<file path="config.mk">
export PLATFORM = ihp-sg13g2
export DESIGN_NAME = resp_capture_misr
export DESIGN_NICKNAME = d
export VERILOG_FILES = /design/src/rtl/resp_capture_pkg.sv /design/src/rtl/resp_capture_misr_step.sv /design/src/rtl/resp_capture_misr.sv
export SDC_FILE = /design/constraint.sdc
export NUM_CORES = 1
export LEC_CHECK = 0
export BUFFER_PORTS_ARGS = -buffer_cell sg13g2_buf_4
export CAP_MARGIN = 20
export CORE_MARGIN = 35
export CORE_UTILIZATION = 53
export CTS_BUF_LIST = sg13g2_buf_4 sg13g2_buf_8
export DETAILED_ROUTE_END_ITERATION = 7
export PLACE_DENSITY = 0.87
export SYNTH_ARGS = -nofsm -noshare
export SYNTH_HDL_FRONTEND = slang
export SYNTH_SLANG_ARGS = --single-unit
</file>
<file path="constraint.sdc">
create_clock -name blif_clk_net -period 1.89 [get_ports blif_clk_net]
set_input_delay 0.189 -clock blif_clk_net [delete_from_list [all_inputs] [get_ports blif_clk_net]]
set_output_delay 0.189 -clock blif_clk_net [all_outputs]
set_load 0.1 [all_outputs]
</file>
<file path="src/rtl/resp_capture_pkg.sv">
// Shared types and constants for the response-capture MISR block.
package resp_capture_pkg;

    typedef enum logic [1:0] {
        ST_IDLE = 2'd0,
        ST_RUN  = 2'd1,
        ST_DONE = 2'd2
    } state_t;

    localparam logic [15:0] SIG_SEED  = 16'hFFFF;
    localparam logic [15:0] MISR_POLY = 16'h1021;

endpackage

</file>
<file path="src/rtl/resp_capture_misr_step.sv">
// Combinational MISR step: shift, feed back MISR_POLY on MSB, fold in the response vector.
module misr_step
    import resp_capture_pkg::*;
#(
    parameter int RESP_W = 13,
    parameter int SIG_W  = 16
) (
    input  logic [SIG_W-1:0]  sig_in,
    input  logic [RESP_W-1:0] resp_in,
    output logic [SIG_W-1:0]  sig_out
);

    localparam logic [SIG_W-1:0] POLY = SIG_W'(MISR_POLY);

    logic [SIG_W-1:0] shifted;
    logic [SIG_W-1:0] feedback;

    always_comb begin
        shifted  = {sig_in[SIG_W-2:0], 1'b0};
        feedback = sig_in[SIG_W-1] ? POLY : '0;
        sig_out  = shifted ^ feedback ^ SIG_W'(resp_in);
    end

endmodule

</file>
<file path="src/rtl/resp_capture_misr.sv">
// Response capture controller: compacts a counted run of response vectors into a MISR signature.
// Optional golden compare output is built when RESP_CAPTURE_GOLDEN_CMP_EN is defined.
//
// state   | meaning
// IDLE    | waiting for start, signature/count hold reset values
// RUN     | compacting valid vectors until the latched count is reached
// DONE    | result held; start re-seeds and launches a new run
module resp_capture_misr
    import resp_capture_pkg::*;
#(
    parameter int RESP_W = 13,
    parameter int SIG_W  = 16,
    parameter int CNT_W  = 8
) (
    input  logic              blif_clk_net,
    input  logic              blif_reset_net,
    input  logic              start,
    input  logic [CNT_W-1:0]  num_cycles,
    input  logic [RESP_W-1:0] resp_in,
    input  logic              resp_valid,
    output logic              busy,
    output logic              done,
    output logic [SIG_W-1:0]  signature,
`ifdef RESP_CAPTURE_GOLDEN_CMP_EN
    input  logic [SIG_W-1:0]  golden,
    output logic              pass,
`endif
    output logic [CNT_W-1:0]  captured
);

    if (RESP_W > SIG_W) begin : g_width_check
        $error("resp_capture_misr: RESP_W must not exceed SIG_W");
    end

    // Narrower/wider signatures still seed to all-ones.
    localparam logic [SIG_W-1:0] SEED = (SIG_W == 16) ? SIG_W'(SIG_SEED) : {SIG_W{1'b1}};

    state_t           state_q, state_d;
    logic [SIG_W-1:0] sig_q, sig_d;
    logic [CNT_W-1:0] cnt_q, cnt_d;
    logic [CNT_W-1:0] len_q, len_d;
    logic [SIG_W-1:0] sig_next;
    logic [CNT_W-1:0] cnt_inc;

    misr_step #(
        .RESP_W (RESP_W),
        .SIG_W  (SIG_W)
    ) u_misr_step (
        .sig_in  (sig_q),
        .resp_in (resp_in),
        .sig_out (sig_next)
    );

    always_comb begin
        state_d = state_q;
        sig_d   = sig_q;
        cnt_d   = cnt_q;
        len_d   = len_q;
        cnt_inc = cnt_q + CNT_W'(1);

        case (state_q)
            ST_IDLE, ST_DONE: begin
                if (start) begin
                    sig_d   = SEED;
                    cnt_d   = '0;
                    len_d   = num_cycles;
                    state_d = (num_cycles == '0) ? ST_DONE : ST_RUN;
                end
            end
            ST_RUN: begin
                if (resp_valid) begin
                    sig_d = sig_next;
                    cnt_d = cnt_inc;
                    // Count never wraps: the run ends on the vector that reaches the latched length.
                    if (cnt_inc == len_q) begin
                        state_d = ST_DONE;
                    end
                end
            end
            default: begin
                state_d = ST_IDLE;
            end
        endcase
    end

    always_ff @(posedge blif_clk_net or posedge blif_reset_net) begin
        if (blif_reset_net) begin
            state_q <= ST_IDLE;
            sig_q   <= SEED;
            cnt_q   <= '0;
            len_q   <= '0;
        end else begin
            state_q <= state_d;
            sig_q   <= sig_d;
            cnt_q   <= cnt_d;
            len_q   <= len_d;
        end
    end

    assign busy      = (state_q == ST_RUN);
    assign done      = (state_q == ST_DONE);
    assign signature = sig_q;
    assign captured  = cnt_q;

`ifdef RESP_CAPTURE_GOLDEN_CMP_EN
    logic pass_q, pass_d;

    // Evaluated on next-state values so pass lines up with done.
    always_comb begin
        pass_d = (state_d == ST_DONE) && (sig_d == golden);
    end

    always_ff @(posedge blif_clk_net or posedge blif_reset_net) begin
        if (blif_reset_net) begin
            pass_q <= 1'b0;
        end else begin
            pass_q <= pass_d;
        end
    end

    assign pass = pass_q;
`endif

endmodule
</file>
<file path="ihp-sg13g2_excerpts/config.mk">
# Some lines of ihp-sg13g2/config.mk
# The design's config.mk overrides what is set with ?=.
export DONT_USE_CELLS += \
sg13g2_lgcp_1 \
sg13g2_sighold \
sg13g2_slgcp_1 \
sg13g2_dfrbp_2
export IO_PLACER_V ?= Metal2
export IO_PLACER_H ?= Metal3
export CORE_MARGIN ?= 17.5
export PLACE_DENSITY ?= 0.65
export MIN_ROUTING_LAYER    ?= Metal2
export MAX_ROUTING_LAYER    ?= Metal5
</file>
<file path="ihp-sg13g2_excerpts/tech.lef">
# Some lines of ihp-sg13g2/lef/sg13g2_tech.lef
LAYER Metal2
  TYPE ROUTING ;
  DIRECTION VERTICAL ;
  PITCH 0.48 ;
  WIDTH 0.20 ;
END Metal2
LAYER Metal3
  TYPE ROUTING ;
  DIRECTION HORIZONTAL ;
  PITCH 0.42 ;
  WIDTH 0.20 ;
END Metal3
LAYER Metal4
  TYPE ROUTING ;
  DIRECTION VERTICAL ;
  PITCH 0.48 ;
  WIDTH 0.20 ;
END Metal4
LAYER Metal5
  TYPE ROUTING ;
  DIRECTION HORIZONTAL ;
  PITCH 0.42 ;
  WIDTH 0.20 ;
END Metal5
# Some lines of ihp-sg13g2/lef/sg13g2_stdcell.lef
SITE CoreSite
  CLASS CORE ;
  SIZE 0.48 BY 3.78 ;
END CoreSite
</file>
<file path="ihp-sg13g2_excerpts/setRC.tcl">
# Some lines of ihp-sg13g2/setRC.tcl
# Resistance in kohm and capacitance in pF, per um of wire. Final timing uses extracted values instead.
set_layer_rc -layer Metal2 -resistance 2.53519E-03 -capacitance 1.69121E-04
set_layer_rc -layer Metal3 -resistance 1.54329E-03 -capacitance 1.82832E-04
set_layer_rc -layer Metal4 -resistance 6.31424E-04 -capacitance 1.66454E-04
set_layer_rc -layer Metal5 -resistance 6.84051E-04 -capacitance 8.57431E-05
set_wire_rc -signal -resistance 2.07259E-03 -capacitance 1.73072E-04
set_wire_rc -clock -resistance 2.48603E-03 -capacitance 1.44812E-04
</file>
<file path="ihp-sg13g2_excerpts/cells.lib">
/* An excerpt, not the whole library; the values are those that the flow read. It holds, for a
   selection of cell families, the type with the most total area after synthesis of the first run.
   It also covers part of the worst setup path after layout of the first run. Delay tables are given
   for some arcs of that path, cut to the rows and columns near its slews and loads. Of an arc's
   conditions, only those that set its delay on the path are kept. Other cells, attributes and
   tables are omitted. */
/* ihp-sg13g2/lib/sg13g2_stdcell_typ_1p20V_25C.lib */
library (sg13g2_stdcell_typ_1p20V_25C) {
  delay_model : table_lookup;
  capacitive_load_unit (1,pf);
  leakage_power_unit : "1pW";
  time_unit : "1ns";
  voltage_unit : "1V";
  nom_temperature : 25;
  nom_voltage : 1.2;
  operating_conditions (sg13g2_stdcell_typ_1p20V_25C) {
    process : 1;
    temperature : 25;
    voltage : 1.2;
  }
  lu_table_template (TIMING_DELAY_7x7ds1) {
    variable_1 : input_net_transition;
    variable_2 : total_output_net_capacitance;
  }
  cell (sg13g2_a21o_1) {
    area : 12.7008;
    pin (X) {
      direction : "output";
      function : "((A1*A2)+B1)";
      max_capacitance : 0.3;
      timing () {
        related_pin : "A2";
        timing_sense : positive_unate;
        timing_type : combinational;
        when : "!B1";
        cell_fall (TIMING_DELAY_7x7ds1) {
          index_1 ("0.0186, 0.0966");
          index_2 ("0.001, 0.0234");
          values ( \
            "0.100553, 0.165033", \
            "0.131804, 0.196942" \
          );
        }
      }
    }
    pin (A1) {
      direction : "input";
      capacitance : 0.00271758;
    }
    pin (A2) {
      direction : "input";
      capacitance : 0.00280734;
    }
    pin (B1) {
      direction : "input";
      capacitance : 0.00263163;
    }
  }
  cell (sg13g2_a21oi_2) {
    area : 14.5152;
    pin (Y) {
      direction : "output";
      function : "!((A1*A2)+B1)";
      max_capacitance : 0.6;
      timing () {
        related_pin : "A2";
        timing_sense : negative_unate;
        timing_type : combinational;
        cell_fall (TIMING_DELAY_7x7ds1) {
          index_1 ("0.0966, 0.174");
          index_2 ("0.001, 0.0468");
          values ( \
            "0.0687005, 0.175312", \
            "0.0866366, 0.20758" \
          );
        }
      }
    }
    pin (A1) {
      direction : "input";
      capacitance : 0.00581304;
    }
    pin (A2) {
      direction : "input";
      capacitance : 0.00608028;
    }
    pin (B1) {
      direction : "input";
      capacitance : 0.00564011;
    }
  }
  cell (sg13g2_and2_1) {
    area : 9.072;
    pin (X) {
      direction : "output";
      function : "(A*B)";
      max_capacitance : 0.3;
      timing () {
        related_pin : "B";
        timing_sense : positive_unate;
        timing_type : combinational;
        cell_rise (TIMING_DELAY_7x7ds1) {
          index_1 ("0.0966, 0.174");
          index_2 ("0.0234, 0.039");
          values ( \
            "0.171414, 0.21506", \
            "0.19369, 0.237393" \
          );
        }
      }
    }
    pin (A) {
      direction : "input";
      capacitance : 0.00254256;
    }
    pin (B) {
      direction : "input";
      capacitance : 0.00253612;
    }
  }
  cell (sg13g2_dfrbpq_1) {
    area : 48.9888;
    cell_leakage_power : 510.516;
    pin (Q) {
      direction : "output";
      function : "IQ";
      max_capacitance : 0.3;
      timing () {
        related_pin : "CLK";
        timing_sense : non_unate;
        timing_type : rising_edge;
        cell_rise (TIMING_DELAY_7x7ds1) {
          index_1 ("0.0186, 0.0966");
          index_2 ("0.0234, 0.039");
          values ( \
            "0.221556, 0.264872", \
            "0.259702, 0.303134" \
          );
        }
      }
    }
    pin (CLK) {
      direction : "input";
      capacitance : 0.00276968;
    }
    pin (D) {
      direction : "input";
      capacitance : 0.00141962;
    }
    pin (RESET_B) {
      direction : "input";
      capacitance : 0.00508666;
    }
    ff (IQ,IQN) {
      clear : "RESET_B'";
      clocked_on : "CLK";
      next_state : "D";
    }
  }
  cell (sg13g2_nor4_1) {
    area : 10.8864;
    pin (Y) {
      direction : "output";
      function : "!(A+B+C+D)";
      max_capacitance : 0.3;
      timing () {
        related_pin : "A";
        timing_sense : negative_unate;
        timing_type : combinational;
        cell_fall (TIMING_DELAY_7x7ds1) {
          index_1 ("0.0186, 0.0966, 0.174, 0.3294");
          index_2 ("0.001, 0.0234");
          values ( \
            "0.0294734, 0.0841917", \
            "0.0639679, 0.132061", \
            "0.0853392, 0.169681", \
            "0.115183, 0.227509" \
          );
        }
      }
    }
    pin (A) {
      direction : "input";
      capacitance : 0.00298675;
    }
    pin (B) {
      direction : "input";
      capacitance : 0.003003;
    }
    pin (C) {
      direction : "input";
      capacitance : 0.00297233;
    }
    pin (D) {
      direction : "input";
      capacitance : 0.00283259;
    }
  }
  cell (sg13g2_nor4_2) {
    area : 21.7728;
    pin (Y) {
      direction : "output";
      function : "!(A+B+C+D)";
      max_capacitance : 0.6;
      timing () {
        related_pin : "B";
        timing_sense : negative_unate;
        timing_type : combinational;
        cell_rise (TIMING_DELAY_7x7ds1) {
          index_1 ("0.0186, 0.0966");
          index_2 ("0.001, 0.0468");
          values ( \
            "0.106402, 0.381209", \
            "0.131772, 0.407908" \
          );
        }
      }
    }
    pin (A) {
      direction : "input";
      capacitance : 0.00575888;
    }
    pin (B) {
      direction : "input";
      capacitance : 0.00571716;
    }
    pin (C) {
      direction : "input";
      capacitance : 0.00567206;
    }
    pin (D) {
      direction : "input";
      capacitance : 0.00553397;
    }
  }
  cell (sg13g2_o21ai_1) {
    area : 9.072;
    cell_leakage_power : 126.64;
    pin (Y) {
      direction : "output";
      function : "!((A1+A2)*B1)";
      max_capacitance : 0.3;
    }
    pin (A1) {
      direction : "input";
      capacitance : 0.00337155;
    }
    pin (A2) {
      direction : "input";
      capacitance : 0.0033406;
    }
    pin (B1) {
      direction : "input";
      capacitance : 0.00320963;
    }
  }
  cell (sg13g2_xnor2_1) {
    area : 14.5152;
    cell_leakage_power : 194.767;
    pin (Y) {
      direction : "output";
      function : "!(A^B)";
      max_capacitance : 0.3;
    }
    pin (A) {
      direction : "input";
      capacitance : 0.00562179;
    }
    pin (B) {
      direction : "input";
      capacitance : 0.00508831;
    }
  }
}
</file>
=== Cells and area after synthesis of the first run, for the excerpt's cell types ===
{| class="wikitable"
|+ Instances and area
! cell !! number !! area (µm²)
|-
| dfrbpq_1 || 34 || 1,665.6
|-
| xnor2_1 || 21 || 304.8
|-
| o21ai_1 || 29 || 263.1
|-
| and2_1 || 7 || 63.5
|-
| a21o_1 || 4 || 50.8
|-
| nor4_2 || 2 || 43.5
|-
| nor4_1 || 3 || 32.7
|-
| a21oi_2 || 1 || 14.5
|-
| types not in the excerpt (19) || 102 || 952.5
|-
| total || 203 || 3,391.1
|}

=== Cell delays on the worst setup path of the routed design of the first run ===
With extracted wires. A load is pins plus wire; the timer also models wire resistance, so a delay can differ from the table's value at that load.

* Path type: register -> register
* Launch clock arrival: 0.2177 ns

{| class="wikitable"
|+ Arc by arc
! cell !! pins !! edge in and out !! input wire delay (ns) !! input transition (ns) !! load capacitance (pF) !! arc delay (ns) !! arrival at the output (ns)
|-
| dfrbpq_1 || CLK->Q || rise->rise || 0.0000 || 0.0413 || 0.0305 || 0.2523 || 0.4700
|-
| and4_1 || B->X || rise->rise || 0.0001 || 0.1291 || 0.0282 || 0.2647 || 0.7348
|-
| and2_1 || B->X || rise->rise || 0.0004 || 0.1319 || 0.0317 || 0.2048 || 0.9400
|-
| nor4_1 || A->Y || rise->fall || 0.0001 || 0.1366 || 0.0094 || 0.1036 || 1.0436
|-
| nor4_2 || B->Y || fall->rise || 0.0001 || 0.0688 || 0.0110 || 0.1831 || 1.2268
|-
| a21oi_2 || A2->Y || rise->fall || 0.0002 || 0.1516 || 0.0080 || 0.0993 || 1.3264
|-
| a21o_1 || A2->X || fall->fall || 0.0001 || 0.0564 || 0.0045 || 0.1259 || 1.4523
|}

* Data arrival time: 1.4524 ns
* Data required time: 1.9964 ns
* Setup slack: 0.5440 ns

==> results of run 1 <==
==> Yosys cell counts (2+ instances only) <==
master    count  area [um2]
and2_1        7        63.5
nor2b_1       5        45.4
nor2_1       10        72.6
xnor2_1      21         305
mux2_1        9         163
inv_1        20         109
nor3_1        3        27.2
nor4_2        2        43.5
or2_1         3        27.2
and4_1        2        29.0
a21o_1        4        50.8
nand4_1       3        32.7
nand3_1      21         191
buf_1         8        58.1
dfrbpq_1     34        1670
xor2_1        4        58.1
o21ai_1      29         263
nor4_1        3        32.7
nand2_1       7        50.8
==> cell type report <==
type	instances	area, um2
timing repair buffer	68	856
multi-input combinational	138	1510
sequential	34	1670
clock buffer	9	131
fill	254	1720
clock inverter	6	32.7
inverter	20	109
==> layer usage <==
metal | wire length, um | vias to the layer above | track usage, %
Metal1 | - | 851 | -
Metal2 | 3700 | 685 | 10.4
Metal3 | 3360 | 21 | 7.52
Metal4 | 104 | 0 | 0
Metal5 | 0 | - | 0
==> cells by family after synthesis <==
kind of cell / share of synthesized area [%]
AOI/OAI and AO/OA: 10.3
xor gates and xnor gates: 10.7
buffers and inverters: 6.31
DFF: 49.1
muxes: 4.82
and+or+nand+nor: 18.8
==> final timing paths <==
check,start,end,slack (ns),depth (start not counted)
hold reg to reg,signature[14]$_DFFE_PP1P_,signature[14]$_DFFE_PP1P_,0.29,2
min in group asynchronous,blif_reset_net,len_q[7]$_DFFE_PP0P_,0.29,2
setup reg to reg,captured[1]$_DFFE_PP0P_,state_q[1]$_DFFE_PP0P_,0.54,6
setup / recovery,captured[1]$_DFFE_PP0P_,state_q[1]$_DFFE_PP0P_,0.54,6
max in group asynchronous,blif_reset_net,signature[15]$_DFFE_PP1P_,1.15,4
hold / removal,start,state_q[0]$_DFFE_PP0P_,0.15,3
==> stage by stage <==
step / std cells / instance area, um2 / util (%) / hold WS, ns
CTS: 275 / 4310 / 71.5 / 0.139
global route: 275 / 4310 / 71.5 / 0.146
global placement: 260 / 4140 / 68.8 / 0.276
floorplan: 203 / 3390 / - / 0.266
detailed placement: 260 / 4140 / 68.8 / 0.281
finish: 275 / 4310 / 71.5 / 0.154
==> state kept, by name, summed over array words and instances (netlist names) <==
signal and count:
captured 8, len_q 8, signature 16, state_q 2
==> worst max-delay path: stages (launching register included) <==
cell      delay [ns]
dfrbpq_1        0.25
and4_1          0.26
and2_1          0.20
nor4_1          0.10
nor4_2          0.18
a21oi_2         0.10
a21o_1          0.13
==> report_power, final <==
| group | total (mW) | switching (mW) | internal [mW] |
|---|---|---|---|
| registers | 1.54 | 0.171 | 1.37 |
| clock network | 0.352 | 0.168 | 0.184 |
| logic | 1.58 | 1.06 | 0.520 |
==> summary.txt, run 1 <==
Outcome
  – Status: complete, no violations

Global route
  – Global-route wire length before repair: 10800 um
  – Gr usage total: about 4.4%
  – Initial antenna violation count: 0
  – Total grt overflow: 0
  – Largest net degree at the start of global routing: 9
  – Vias in the first global route: 1548

Placed design
  – Buffers on Ports: 50
  – Dpl ws: around 0.56 ns
  – RD Place Congestion: between 0.5 and 0.6
  – DP HPWL: roughly 6000 um

Pwr
  – Total Power: 3.48 mW
  – Lkg Pwr: ~140 nW
  – PwrDens: ~810 mW/mm2
  – VDD IR max: approximately 0.01 V

Critical path
  – CP max FO: 8
  – Startpoint Class: flip-flop
  – Crit path capture type: flip-flop
  – Crit path arrival time: 1.45 ns
  – Setup CP Type: reg2reg
  – WP data required: approximately 2.0 ns

Timing
  – Tcrit/Tclk final: 71.2%
  – Max Fclk: around 740 MHz
  – Final Hold Viols: 0
  – Minimum clock period: between 1 and 1.5 ns
  – Setup TNS: 0 ns
  – Rel. slew slack: 91.1%
  – Max-fanout violation count: 0
  – Final worst slack: 0.544 ns
  – Worst Skew: 0.00404 ns
  – RSZ-0062 raised after global routing: no
  – Least-Margin Pin Slew: around 0.22 ns
  – Final setup violation count: 0
  – Final Max Tran Viols: 0

Drt
  – Drt via density: 5.66
  – Routed wire per std cell: between 20 and 30 um
  – # DRC: 0
  – Final WL: a little over 7000 um
  – Post-DRT Antenna Nets: 0
  – DRT Pass-1 Iters: 4
  – Via count: approximately 1.6k
  – DRT iter0 DRCs: between 90 and 100

Clock network
  – Post-CTS Setup Inserts: 0
  – CTS Buf Count: 9
  – CTS tree: built
  – Clock transition at path regs: around 0.040 ns
  – Clk root buf: buf_4
  – Cts repair resizes: 0
  – Max clock buf depth: 2
  – Hold buffer count at cts: 0
  – Sink Count: 34
  – CTS H-tree lvls: 3
  – Clock latency on the worst-skew pair: 0.22 ns

Die
  – Starting density of the core: a little under three fifths
  – Row count: 20
  – Core Footprint: 0.00602 mm2
  – Die Span Y: between 100 and 150 um
  – I/O pin cnt: 51
  – DIE AREA: ~0.022 mm2
  – Tap Count: 0
  – DIE WIDTH: 150 um

Synthesis
  – Mapped Cells: about 200
  – Main synth FF type: dfrbpq_1
  – Avg Inst Size Synth: between 15 and 20 um2
  – Netlist Area Pre-Place: 0.00339 mm2
  – YS warnings: 1
  – Syn nets: 228
  – Sequential share of the synthesized area: between 40% and 50%
  – FF+latch count, synth: 34
  – Cell variety after synth: 27

Flow run
  – Maxcap violations: 0

Cells and area
  – Net count, final: just under 300
  – Antenna diode count: 0
  – Area grow syn2layout: 27.0%
  – Commonest cells after routing, fill and taps aside: buf_4, dfrbpq_1, o21ai_1
  – Ratio of cells with drive above 1 in the final layout: a little under a quarter
  – Most common cell after layout, fill and taps aside: buf_4

Worst hold path
  – Worst hold path type: in2reg
No activity file was read; power rests on OpenSTA's default activity.
==> inputs of run 2 (changes only) <==
--- a/config.mk
+++ b/config.mk
@@ -5,13 +5,14 @@
 export SDC_FILE = /design/constraint.sdc
 export NUM_CORES = 1
 export LEC_CHECK = 0
+export ABC_AREA = 1
 export BUFFER_PORTS_ARGS = -buffer_cell sg13g2_buf_4
 export CAP_MARGIN = 20
 export CORE_MARGIN = 35
 export CORE_UTILIZATION = 53
 export CTS_BUF_LIST = sg13g2_buf_4 sg13g2_buf_8
 export DETAILED_ROUTE_END_ITERATION = 7
-export PLACE_DENSITY = 0.87
+export PLACE_DENSITY = 0.88
 export SYNTH_ARGS = -nofsm -noshare
 export SYNTH_HDL_FRONTEND = slang
 export SYNTH_SLANG_ARGS = --single-unit
==> constraint.sdc (replaced) <==
create_clock -name blif_clk_net -period 1.4 [get_ports blif_clk_net]
set_input_delay 0.14 -clock blif_clk_net [delete_from_list [all_inputs] [get_ports blif_clk_net]]
set_output_delay 0.14 -clock blif_clk_net [all_outputs]
set_load 0.1 [all_outputs]
==> run 2 against run 1 <==
Total power is 31% higher. Sequential power is 32% higher. Largest cell class unchanged. Largest power group is now sequential cells. Critical path type unchanged. Area after synthesis is 4.4% lower. Utilization is 3.8 points higher. Critical endpoint unchanged.
==> summary.txt, run 2 <==
Cells and area
  – Most common cell after layout, fill and taps aside: buf_4
  – Post-Layout Cell Count: 286 (+4.0%)
  – Multi-input logic area: 0.00137 mm2 (-9.4%)
  – Storage cell area: 0.00167 mm2 (+0.33%)
  – Fillers: 256 (+0.79%)
  – Commonest cells after routing, fill and taps aside: buf_4, nand2_1, inv_1
  – Fin area: 0.00420 mm2 (-2.4%)
  – Area grow syn2layout: 29.7%
  – Antenna diode count: 0 (unchanged)
  – Net count, final: 307 (+3.7%)
  – Ratio of cells with drive above 1 in the final layout: 26.2% (+3.7 points)
  – Largest register FFs: 16 (unchanged)

Outcome
  – Status: complete, no violations

Timing
  – Minimum clock period: 1.24 ns (-0.105 ns)
  – Worst Skew: 0.00419 ns (+0.000149 ns)
  – Max-fanout violation count: 0 (unchanged)
  – Final worst slack: 0.159 ns (-0.385 ns)
  – Max Fclk: 806 MHz (+8.5%)
  – Tcrit/Tclk final: 88.6% (+17 points)
  – Final Max Tran Viols: 0 (unchanged)
  – Rel. slew slack: 91.3% (+0.16 points)
  – Least-Margin Pin Slew: 0.218 ns (-0.00403 ns)
  – Setup TNS: 0 ns (unchanged)
  – RSZ-0062 raised after global routing: no
  – Final setup violation count: 0 (unchanged)
  – Final Hold Viols: 0 (unchanged)

Global route
  – Initial antenna violation count: 0 (unchanged)
  – Vias in the first global route: 1579 (+2.0%)
  – Gr usage total: 4.42% (+0.022 points)
  – Global-route wire length before repair: 10400 um (-3.3%)
  – Total grt overflow: 0 (unchanged)
  – Largest net degree at the start of global routing: 9 (unchanged)

Drt
  – # DRC: 0 (unchanged)
  – Final WL: 7070 um (-1.3%)
  – Metal3 WL post-DR: 3050 um (-9.1%)
  – DRT Pass-1 Iters: 4 (unchanged)
  – Via count: 1531 (-1.7%)
  – DRT Metal2 WL: 3910 um (+5.7%)
  – Post-DRT Antenna Nets: 0 (unchanged)
  – DRT iter0 DRCs: 69 (-27%)
  – Routed wire per std cell: 24.7 um (-5.1%)
  – Drt via density: 5.35 (-5.5%)
  – Metal4 wire length: 109 um (+4.8%)

Synthesis
  – YS warnings: 1 (unchanged)
  – Top cells by area, synth: dfrbpq_1, nand2_1, o21ai_1
  – Netlist Area Pre-Place: 0.00324 mm2 (-4.4%)
  – FF+latch count, synth: 34 (unchanged)
  – Main synth FF type: dfrbpq_1
  – Avg Inst Size Synth: 15.4 um2 (-7.6%)
  – Sequential share of the synthesized area: 51.4% (+2.3 points)
  – Mapped Cells: 210 (+3.4%)
  – Syn nets: 235 (+3.1%)
  – Cell variety after synth: 19 (-30%)
  – Yosys top cell by area: dfrbpq_1
  – Most frequent cell after synthesis: nand2_1
  – Area share of the largest cell type after synthesis: 51.4% (+2.3 points)
  – Synth cell count leaders: nand2_1, dfrbpq_1, inv_1

Worst hold path
  – Worst hold start: num_cycles[4]
  – Worst hold path type: in2reg
  – WHS Path Cells: 3 (unchanged)
  – Hold endpoint: len_q[4]$_DFFE_PP0P_

Placed design
  – Dpl ws: 0.157 ns (-0.404 ns)
  – DP HPWL: 5950 um (-1.2%)
  – Placed Instances: 271 (+4.2%)
  – RD Place Congestion: 0.511 (-6.7%)
  – Buffers on Ports: 50 (unchanged)
  – Placed cell areas: 0.00404 mm2 (-2.5%)

Clock network
  – Clock transition at path regs: 0.04 ns (about the same)
  – Sink Count: 34 (unchanged)
  – Post-CTS Setup Inserts: 0 (unchanged)
  – Clock latency on the worst-skew pair: 0.22 ns (about the same)
  – Hold buffer count at cts: 0 (unchanged)
  – Clk root buf: buf_4
  – Max clock buf depth: 2 (unchanged)
  – CTS tree: built
  – CTS H-tree lvls: 3 (unchanged)
  – Cts repair resizes: 0 (unchanged)
  – CTS Buf Count: 9 (unchanged)

Pwr
  – Clock power frac: 10.6% (+0.5 points)
  – Psw: 1.84 mW (+32%)
  – Sw frac: 40.6% (+0.24 points)
  – Combinational share of power: 44.8% (-0.7 points)
  – Lkg Pwr: 115 nW (-20%)
  – Total Power: 4.55 mW (+31%)
  – VDD IR max: 0.00978 V (-0.68%)
  – Sequential Power Share: 44.6% (+0.3 points)
  – Internal: 2.70 mW (+30%)
  – PwrDens: 1080 mW/mm2 (+34%)

Die
  – I/O pin cnt: 51 (unchanged)
  – Tap Count: 0 (unchanged)
  – Die Span Y: 148 um (-1.2%)
  – Row count: 19 (-5.0%)
  – DIE AREA: 0.0220 mm2 (-2.4%)
  – Starting density of the core: 58.0% (+1.7 points)
  – Core Footprint: 0.00558 mm2 (-7.3%)
  – DIE WIDTH: 148 um (-1.2%)

Critical path
  – Crit path arrival time: 1.35 ns (-0.10 ns)
  – Startpoint Class: flip-flop
  – Worst R2R Start: captured[1]$_DFFE_PP0P_
  – Crit path capture type: flip-flop
  – Setup crit start: captured[1]$_DFFE_PP0P_
  – Worst reg-to-reg setup slack: 0.16 ns (-0.38 ns)
  – WP data required: 1.50 ns (-0.50 ns)
  – Worst reg2reg path depth: 11 (+5)
  – RR Endpoint: state_q[1]$_DFFE_PP0P_
  – CP max FO: 7 (-1)
  – Setup CP Type: reg2reg

Flow run
  – Maxcap violations: 0 (unchanged)
-- run 2: power groups by stage --
stage | clock (mW) | sequential, mW | combinational [mW]
3_5_place_dp | 0 | 2.05 | 2.04
4_1_cts | 0.485 | 2.03 | 2.05
2_1_floorplan | 0 | 2.09 | 1.43
6_report | 0.482 | 2.03 | 2.03
3_3_place_gp | 0 | 2.03 | 2.01
5_1_grt | 0.526 | 2.06 | 2.16
-- run 2: through the flow --
stage	hold slack, ns	utilization (%)
after floorplan	0.254	-
after global placement	0.280	72.3
after detailed placement	0.282	72.3
after CTS	0.0924	75.2
after global routing	0.0923	75.2
final	0.100	75.2
-- run 2: cells by family (layout without fill, tap and decap cells) --
group / Yosys count / in the layout / share of synthesized area (%)
simple gates: 87 / 87 / 22.5
xor+xnor: 16 / 16 / 7.17
mux: 5 / 5 / 2.80
flops: 34 / 34 / 51.4
buf+inv: 33 / 109 / 6.33
compound gates: 35 / 35 / 9.80
-- run 2: worst max-delay path, cell delays in order (launching register included) --
cell and delay, ns:
dfrbpq_2 0.23, nand3_1 0.12, nor2_2 0.10, nand3_1 0.15, nand2b_1 0.09, nand2_2 0.06
xnor2_1 0.11, nor2_2 0.07, nand2_2 0.07, nand2_2 0.04, nand2_1 0.05, nand2_1 0.04
-- run 2: worst max-delay path by stage --
stage                              to  slack (ns)  cells past startpoint
2_1_floorplan  state_q[0]$_DFFE_PP0P_       -0.01                     12
3_3_place_gp   state_q[0]$_DFFE_PP0P_        0.24                     11
3_5_place_dp   state_q[1]$_DFFE_PP0P_        0.16                     11
4_1_cts        state_q[1]$_DFFE_PP0P_        0.14                     11
5_1_grt        state_q[1]$_DFFE_PP0P_        0.07                     11
6_report       state_q[1]$_DFFE_PP0P_        0.16                     11
-- run 2: layout make-up --
class / instances / share of cell area, %
clock buffer: 9 / 3.11
inverter: 28 / 3.67
multi-input combinational: 143 / 32.6
timing repair buffer: 66 / 20.1
clock inverter: 6 / 0.777
sequential: 34 / 39.8
-- run 2: per-layer routing --
layer   up-vias  global-route usage, %  part of all wire [%]
Metal1      842                      -                     -
Metal3       27                   6.86                    43
Metal4        0                      0                   1.5
Metal2      662                   11.3                    55
Metal5        -                      0                     0
==> inputs of run 3 (changes only) <==
--- a/config.mk
+++ b/config.mk
@@ -15,4 +15,5 @@
 export PLACE_DENSITY = 0.88
 export SYNTH_ARGS = -nofsm -noshare
 export SYNTH_HDL_FRONTEND = slang
+export SYNTH_HIERARCHICAL = 1
 export SYNTH_SLANG_ARGS = --single-unit
==> run 3 against run 2 <==
Area after synthesis rose by 1.8%. Clock skew up 0.0015 ns. Utilization fell by 3.7 points. Critical path depth stayed put. Count of clock-buffer cells in the layout stayed put. Total power is 1.3% lower. Synthesized cell count rose by 5.7%. Largest power group is now combinational logic.
==> summary.txt, run 3 <==
Pwr
  – VDD IR max: 0.0114 V (+16%)
  – Combinational share of power: 45.2% (+0.4 points)
  – PwrDens: 1050 mW/mm2 (-2.5%)
  – Sw frac: 40.0% (-0.56 points)
  – Internal: 2.69 mW (-0.40%)
  – Lkg Pwr: 132 nW (+15%)
  – Clock power frac: 10.7% (about the same)
  – Sequential Power Share: 44.1% (-0.5 points)
  – Psw: 1.80 mW (-2.7%)

Critical path
  – Worst R2R Start: captured[1]$_DFFE_PP0P_
  – Crit path arrival time: 1.37 ns (+0.02 ns)
  – Setup crit start: captured[1]$_DFFE_PP0P_
  – Setup CP Type: reg2reg
  – WP data required: 1.50 ns (about the same)
  – Startpoint Class: flip-flop
  – CP max FO: 7 (unchanged)
  – Crit path capture type: flip-flop

Clock network
  – Cts repair resizes: 0 (unchanged)
  – CTS H-tree lvls: 3 (unchanged)
  – Post-CTS Setup Inserts: 0 (unchanged)
  – Clk root buf: buf_4
  – Hold buffer count at cts: 0 (unchanged)
  – Max clock buf depth: 2 (unchanged)
  – Clock transition at path regs: 0.04 ns (about the same)
  – Clock latency on the worst-skew pair: 0.22 ns (about the same)
  – Sink Count: 34 (unchanged)
  – CTS Buf Count: 9 (unchanged)
  – CTS tree: built

Worst hold path
  – Worst hold start: num_cycles[5]
  – Worst hold path type: in2reg

Synthesis
  – Synth cell count leaders: nand2_1, dfrbpq_1, inv_1
  – Cell variety after synth: 20 (+1)
  – Main synth FF type: dfrbpq_1
  – Most frequent cell after synthesis: nand2_1
  – Mapped Cells: 222 (+5.7%)
  – FF+latch count, synth: 34 (unchanged)
  – Avg Inst Size Synth: 14.9 um2 (-3.7%)
  – YS warnings: 4 (+3)
  – Area share of the largest cell type after synthesis: 50.5% (-0.93 points)
  – Sequential share of the synthesized area: 50.5% (-0.93 points)
  – Syn nets: 247 (+5.1%)
  – Yosys top cell by area: dfrbpq_1
  – Netlist Area Pre-Place: 0.00330 mm2 (+1.8%)
  – Top cells by area, synth: dfrbpq_1, nand2_1, o21ai_1

Timing
  – Final worst slack: 0.129 ns (-0.0304 ns)
  – Minimum clock period: 1.27 ns (+0.0304 ns)
  – RSZ-0062 raised after global routing: no
  – Setup TNS: 0 ns (unchanged)
  – Worst Skew: 0.00568 ns (+0.00148 ns)
  – Max Fclk: 787 MHz (-2.4%)
  – Final setup violation count: 0 (unchanged)
  – Max-fanout violation count: 0 (unchanged)
  – Least-Margin Pin Slew: 0.300 ns (+0.0813 ns)
  – Final Hold Viols: 0 (unchanged)
  – Final Max Tran Viols: 0 (unchanged)
  – Tcrit/Tclk final: 90.8% (+2.2 points)
  – Rel. slew slack: 88.0% (-3.2 points)

Die
  – I/O pin cnt: 51 (unchanged)
  – Row count: 20 (+1)
  – DIE AREA: 0.0222 mm2 (+0.97%)
  – Die Span Y: 149 um (+0.48%)
  – Tap Count: 0 (unchanged)
  – Starting density of the core: 55.5% (-2.6 points)
  – DIE WIDTH: 149 um (+0.48%)
  – Core Footprint: 0.00595 mm2 (+6.6%)

Global route
  – Gr usage total: 4.51% (+0.088 points)
  – Total grt overflow: 0 (unchanged)
  – Global-route wire length before repair: 11100 um (+6.1%)
  – Initial antenna violation count: 0 (unchanged)
  – Vias in the first global route: 1668 (+5.6%)
  – Largest net degree at the start of global routing: 9 (unchanged)

Cells and area
  – Multi-input logic area: 0.00139 mm2 (+1.6%)
  – Most common cell after layout, fill and taps aside: buf_4
  – Storage cell area: 0.00167 mm2 (unchanged)
  – Fin area: 0.00425 mm2 (+1.3%)
  – Net count, final: 316 (+2.9%)
  – Ratio of cells with drive above 1 in the final layout: 24.7% (-1.5 points)
  – Commonest cells after routing, fill and taps aside: buf_4, nand2_1, inv_1
  – Post-Layout Cell Count: 295 (+3.1%)
  – Area grow syn2layout: 28.9%
  – Fillers: 297 (+16%)
  – Antenna diode count: 0 (unchanged)
  – Largest register FFs: 16 (unchanged)

Placed design
  – RD Place Congestion: 0.516 (+0.88%)
  – DP HPWL: 5890 um (-1.0%)
  – Placed cell areas: 0.00409 mm2 (+1.3%)
  – Dpl ws: 0.157 ns (-0.000398 ns)
  – Buffers on Ports: 50 (unchanged)
  – Placed Instances: 280 (+3.3%)

Flow run
  – Maxcap violations: 0 (unchanged)

Drt
  – Routed wire per std cell: 24.8 um (+0.17%)
  – DRT Pass-1 Iters: 4 (unchanged)
  – Final WL: 7310 um (+3.3%)
  – # DRC: 0 (unchanged)
  – Via count: 1584 (+3.5%)
  – Drt via density: 5.37 (+0.31%)
  – DRT iter0 DRCs: 60 (-13%)
  – Post-DRT Antenna Nets: 0 (unchanged)

Outcome
  – Status: complete, no violations
-- run 3: critical path, stage by stage, from the launching register on --
cell and delay (ns):
dfrbpq_2 0.23, nand3_1 0.13, nor2_2 0.10, nand3_1 0.13, nand2b_1 0.08, nand2_2 0.08
xnor2_1 0.13, nor2_2 0.08, nand2_2 0.07, nand2_2 0.04, nand2_1 0.05, nand2_1 0.03
-- run 3: per-layer routing --
layer   track usage (%)  routed length (um)  share of wire [%]  vias up
Metal4                0                 163                2.2        0
Metal2             11.6                4090                 56      685
Metal5                0                   0                  0        -
Metal1                -                   -                  -      862
Metal3             6.90                3050                 42       37
-- run 3: kinds of logic after synthesis --
kind of cell,count (synthesis),synth area share (%)
AO/OA/AOI/OAI,31,8.52
XOR/XNOR,17,7.48
buffers and inverters,40,7.59
flip-flops,34,50.5
multiplexers,5,2.75
AND/OR/NAND/NOR,95,23.2
-- run 3: worst paths after layout --
path,cells past startpoint,slack [ns],end
max,11,0.13,state_q[1]$_DFFE_PP0P_
min in group asynchronous,2,0.26,captured[4]$_DFFE_PP0P_
max reg2reg,11,0.13,state_q[1]$_DFFE_PP0P_
min reg2reg,2,0.29,signature[4]$_DFFE_PP1P_
max in group asynchronous,3,0.83,signature[10]$_DFFE_PP1P_
min,3,0.12,len_q[5]$_DFFE_PP0P_
-- run 3: area by class of cell --
class | count | share of cell area (%)
Timing Repair Buffer | 67 | 20.2
Clock inverter | 6 | 0.768
Clock buffer | 9 | 3.07
Sequential cell | 34 | 39.3
Multi-Input combinational cell | 148 | 32.7
Inverter | 31 | 3.97
-- run 3: stage by stage --
stage | utilization [%] | hold WS (ns) | power, mW
floorplan | - | 0.254 | 3.47
global placement | 68.7 | 0.279 | 3.99
detailed placement | 68.7 | 0.282 | 4.03
CTS | 71.5 | 0.108 | 4.52
global route | 71.5 | 0.0950 | 4.70
finish | 71.5 | 0.120 | 4.49
-- run 3: power groups by stage --
stage	registers, mW	logic (mW)	clock network (mW)
after floorplan	2.04	1.43	0
after global placement	1.98	2.00	0
after detailed placement	1.99	2.04	0
after CTS	1.98	2.05	0.488
after global routing	2.00	2.17	0.527
final	1.98	2.03	0.479
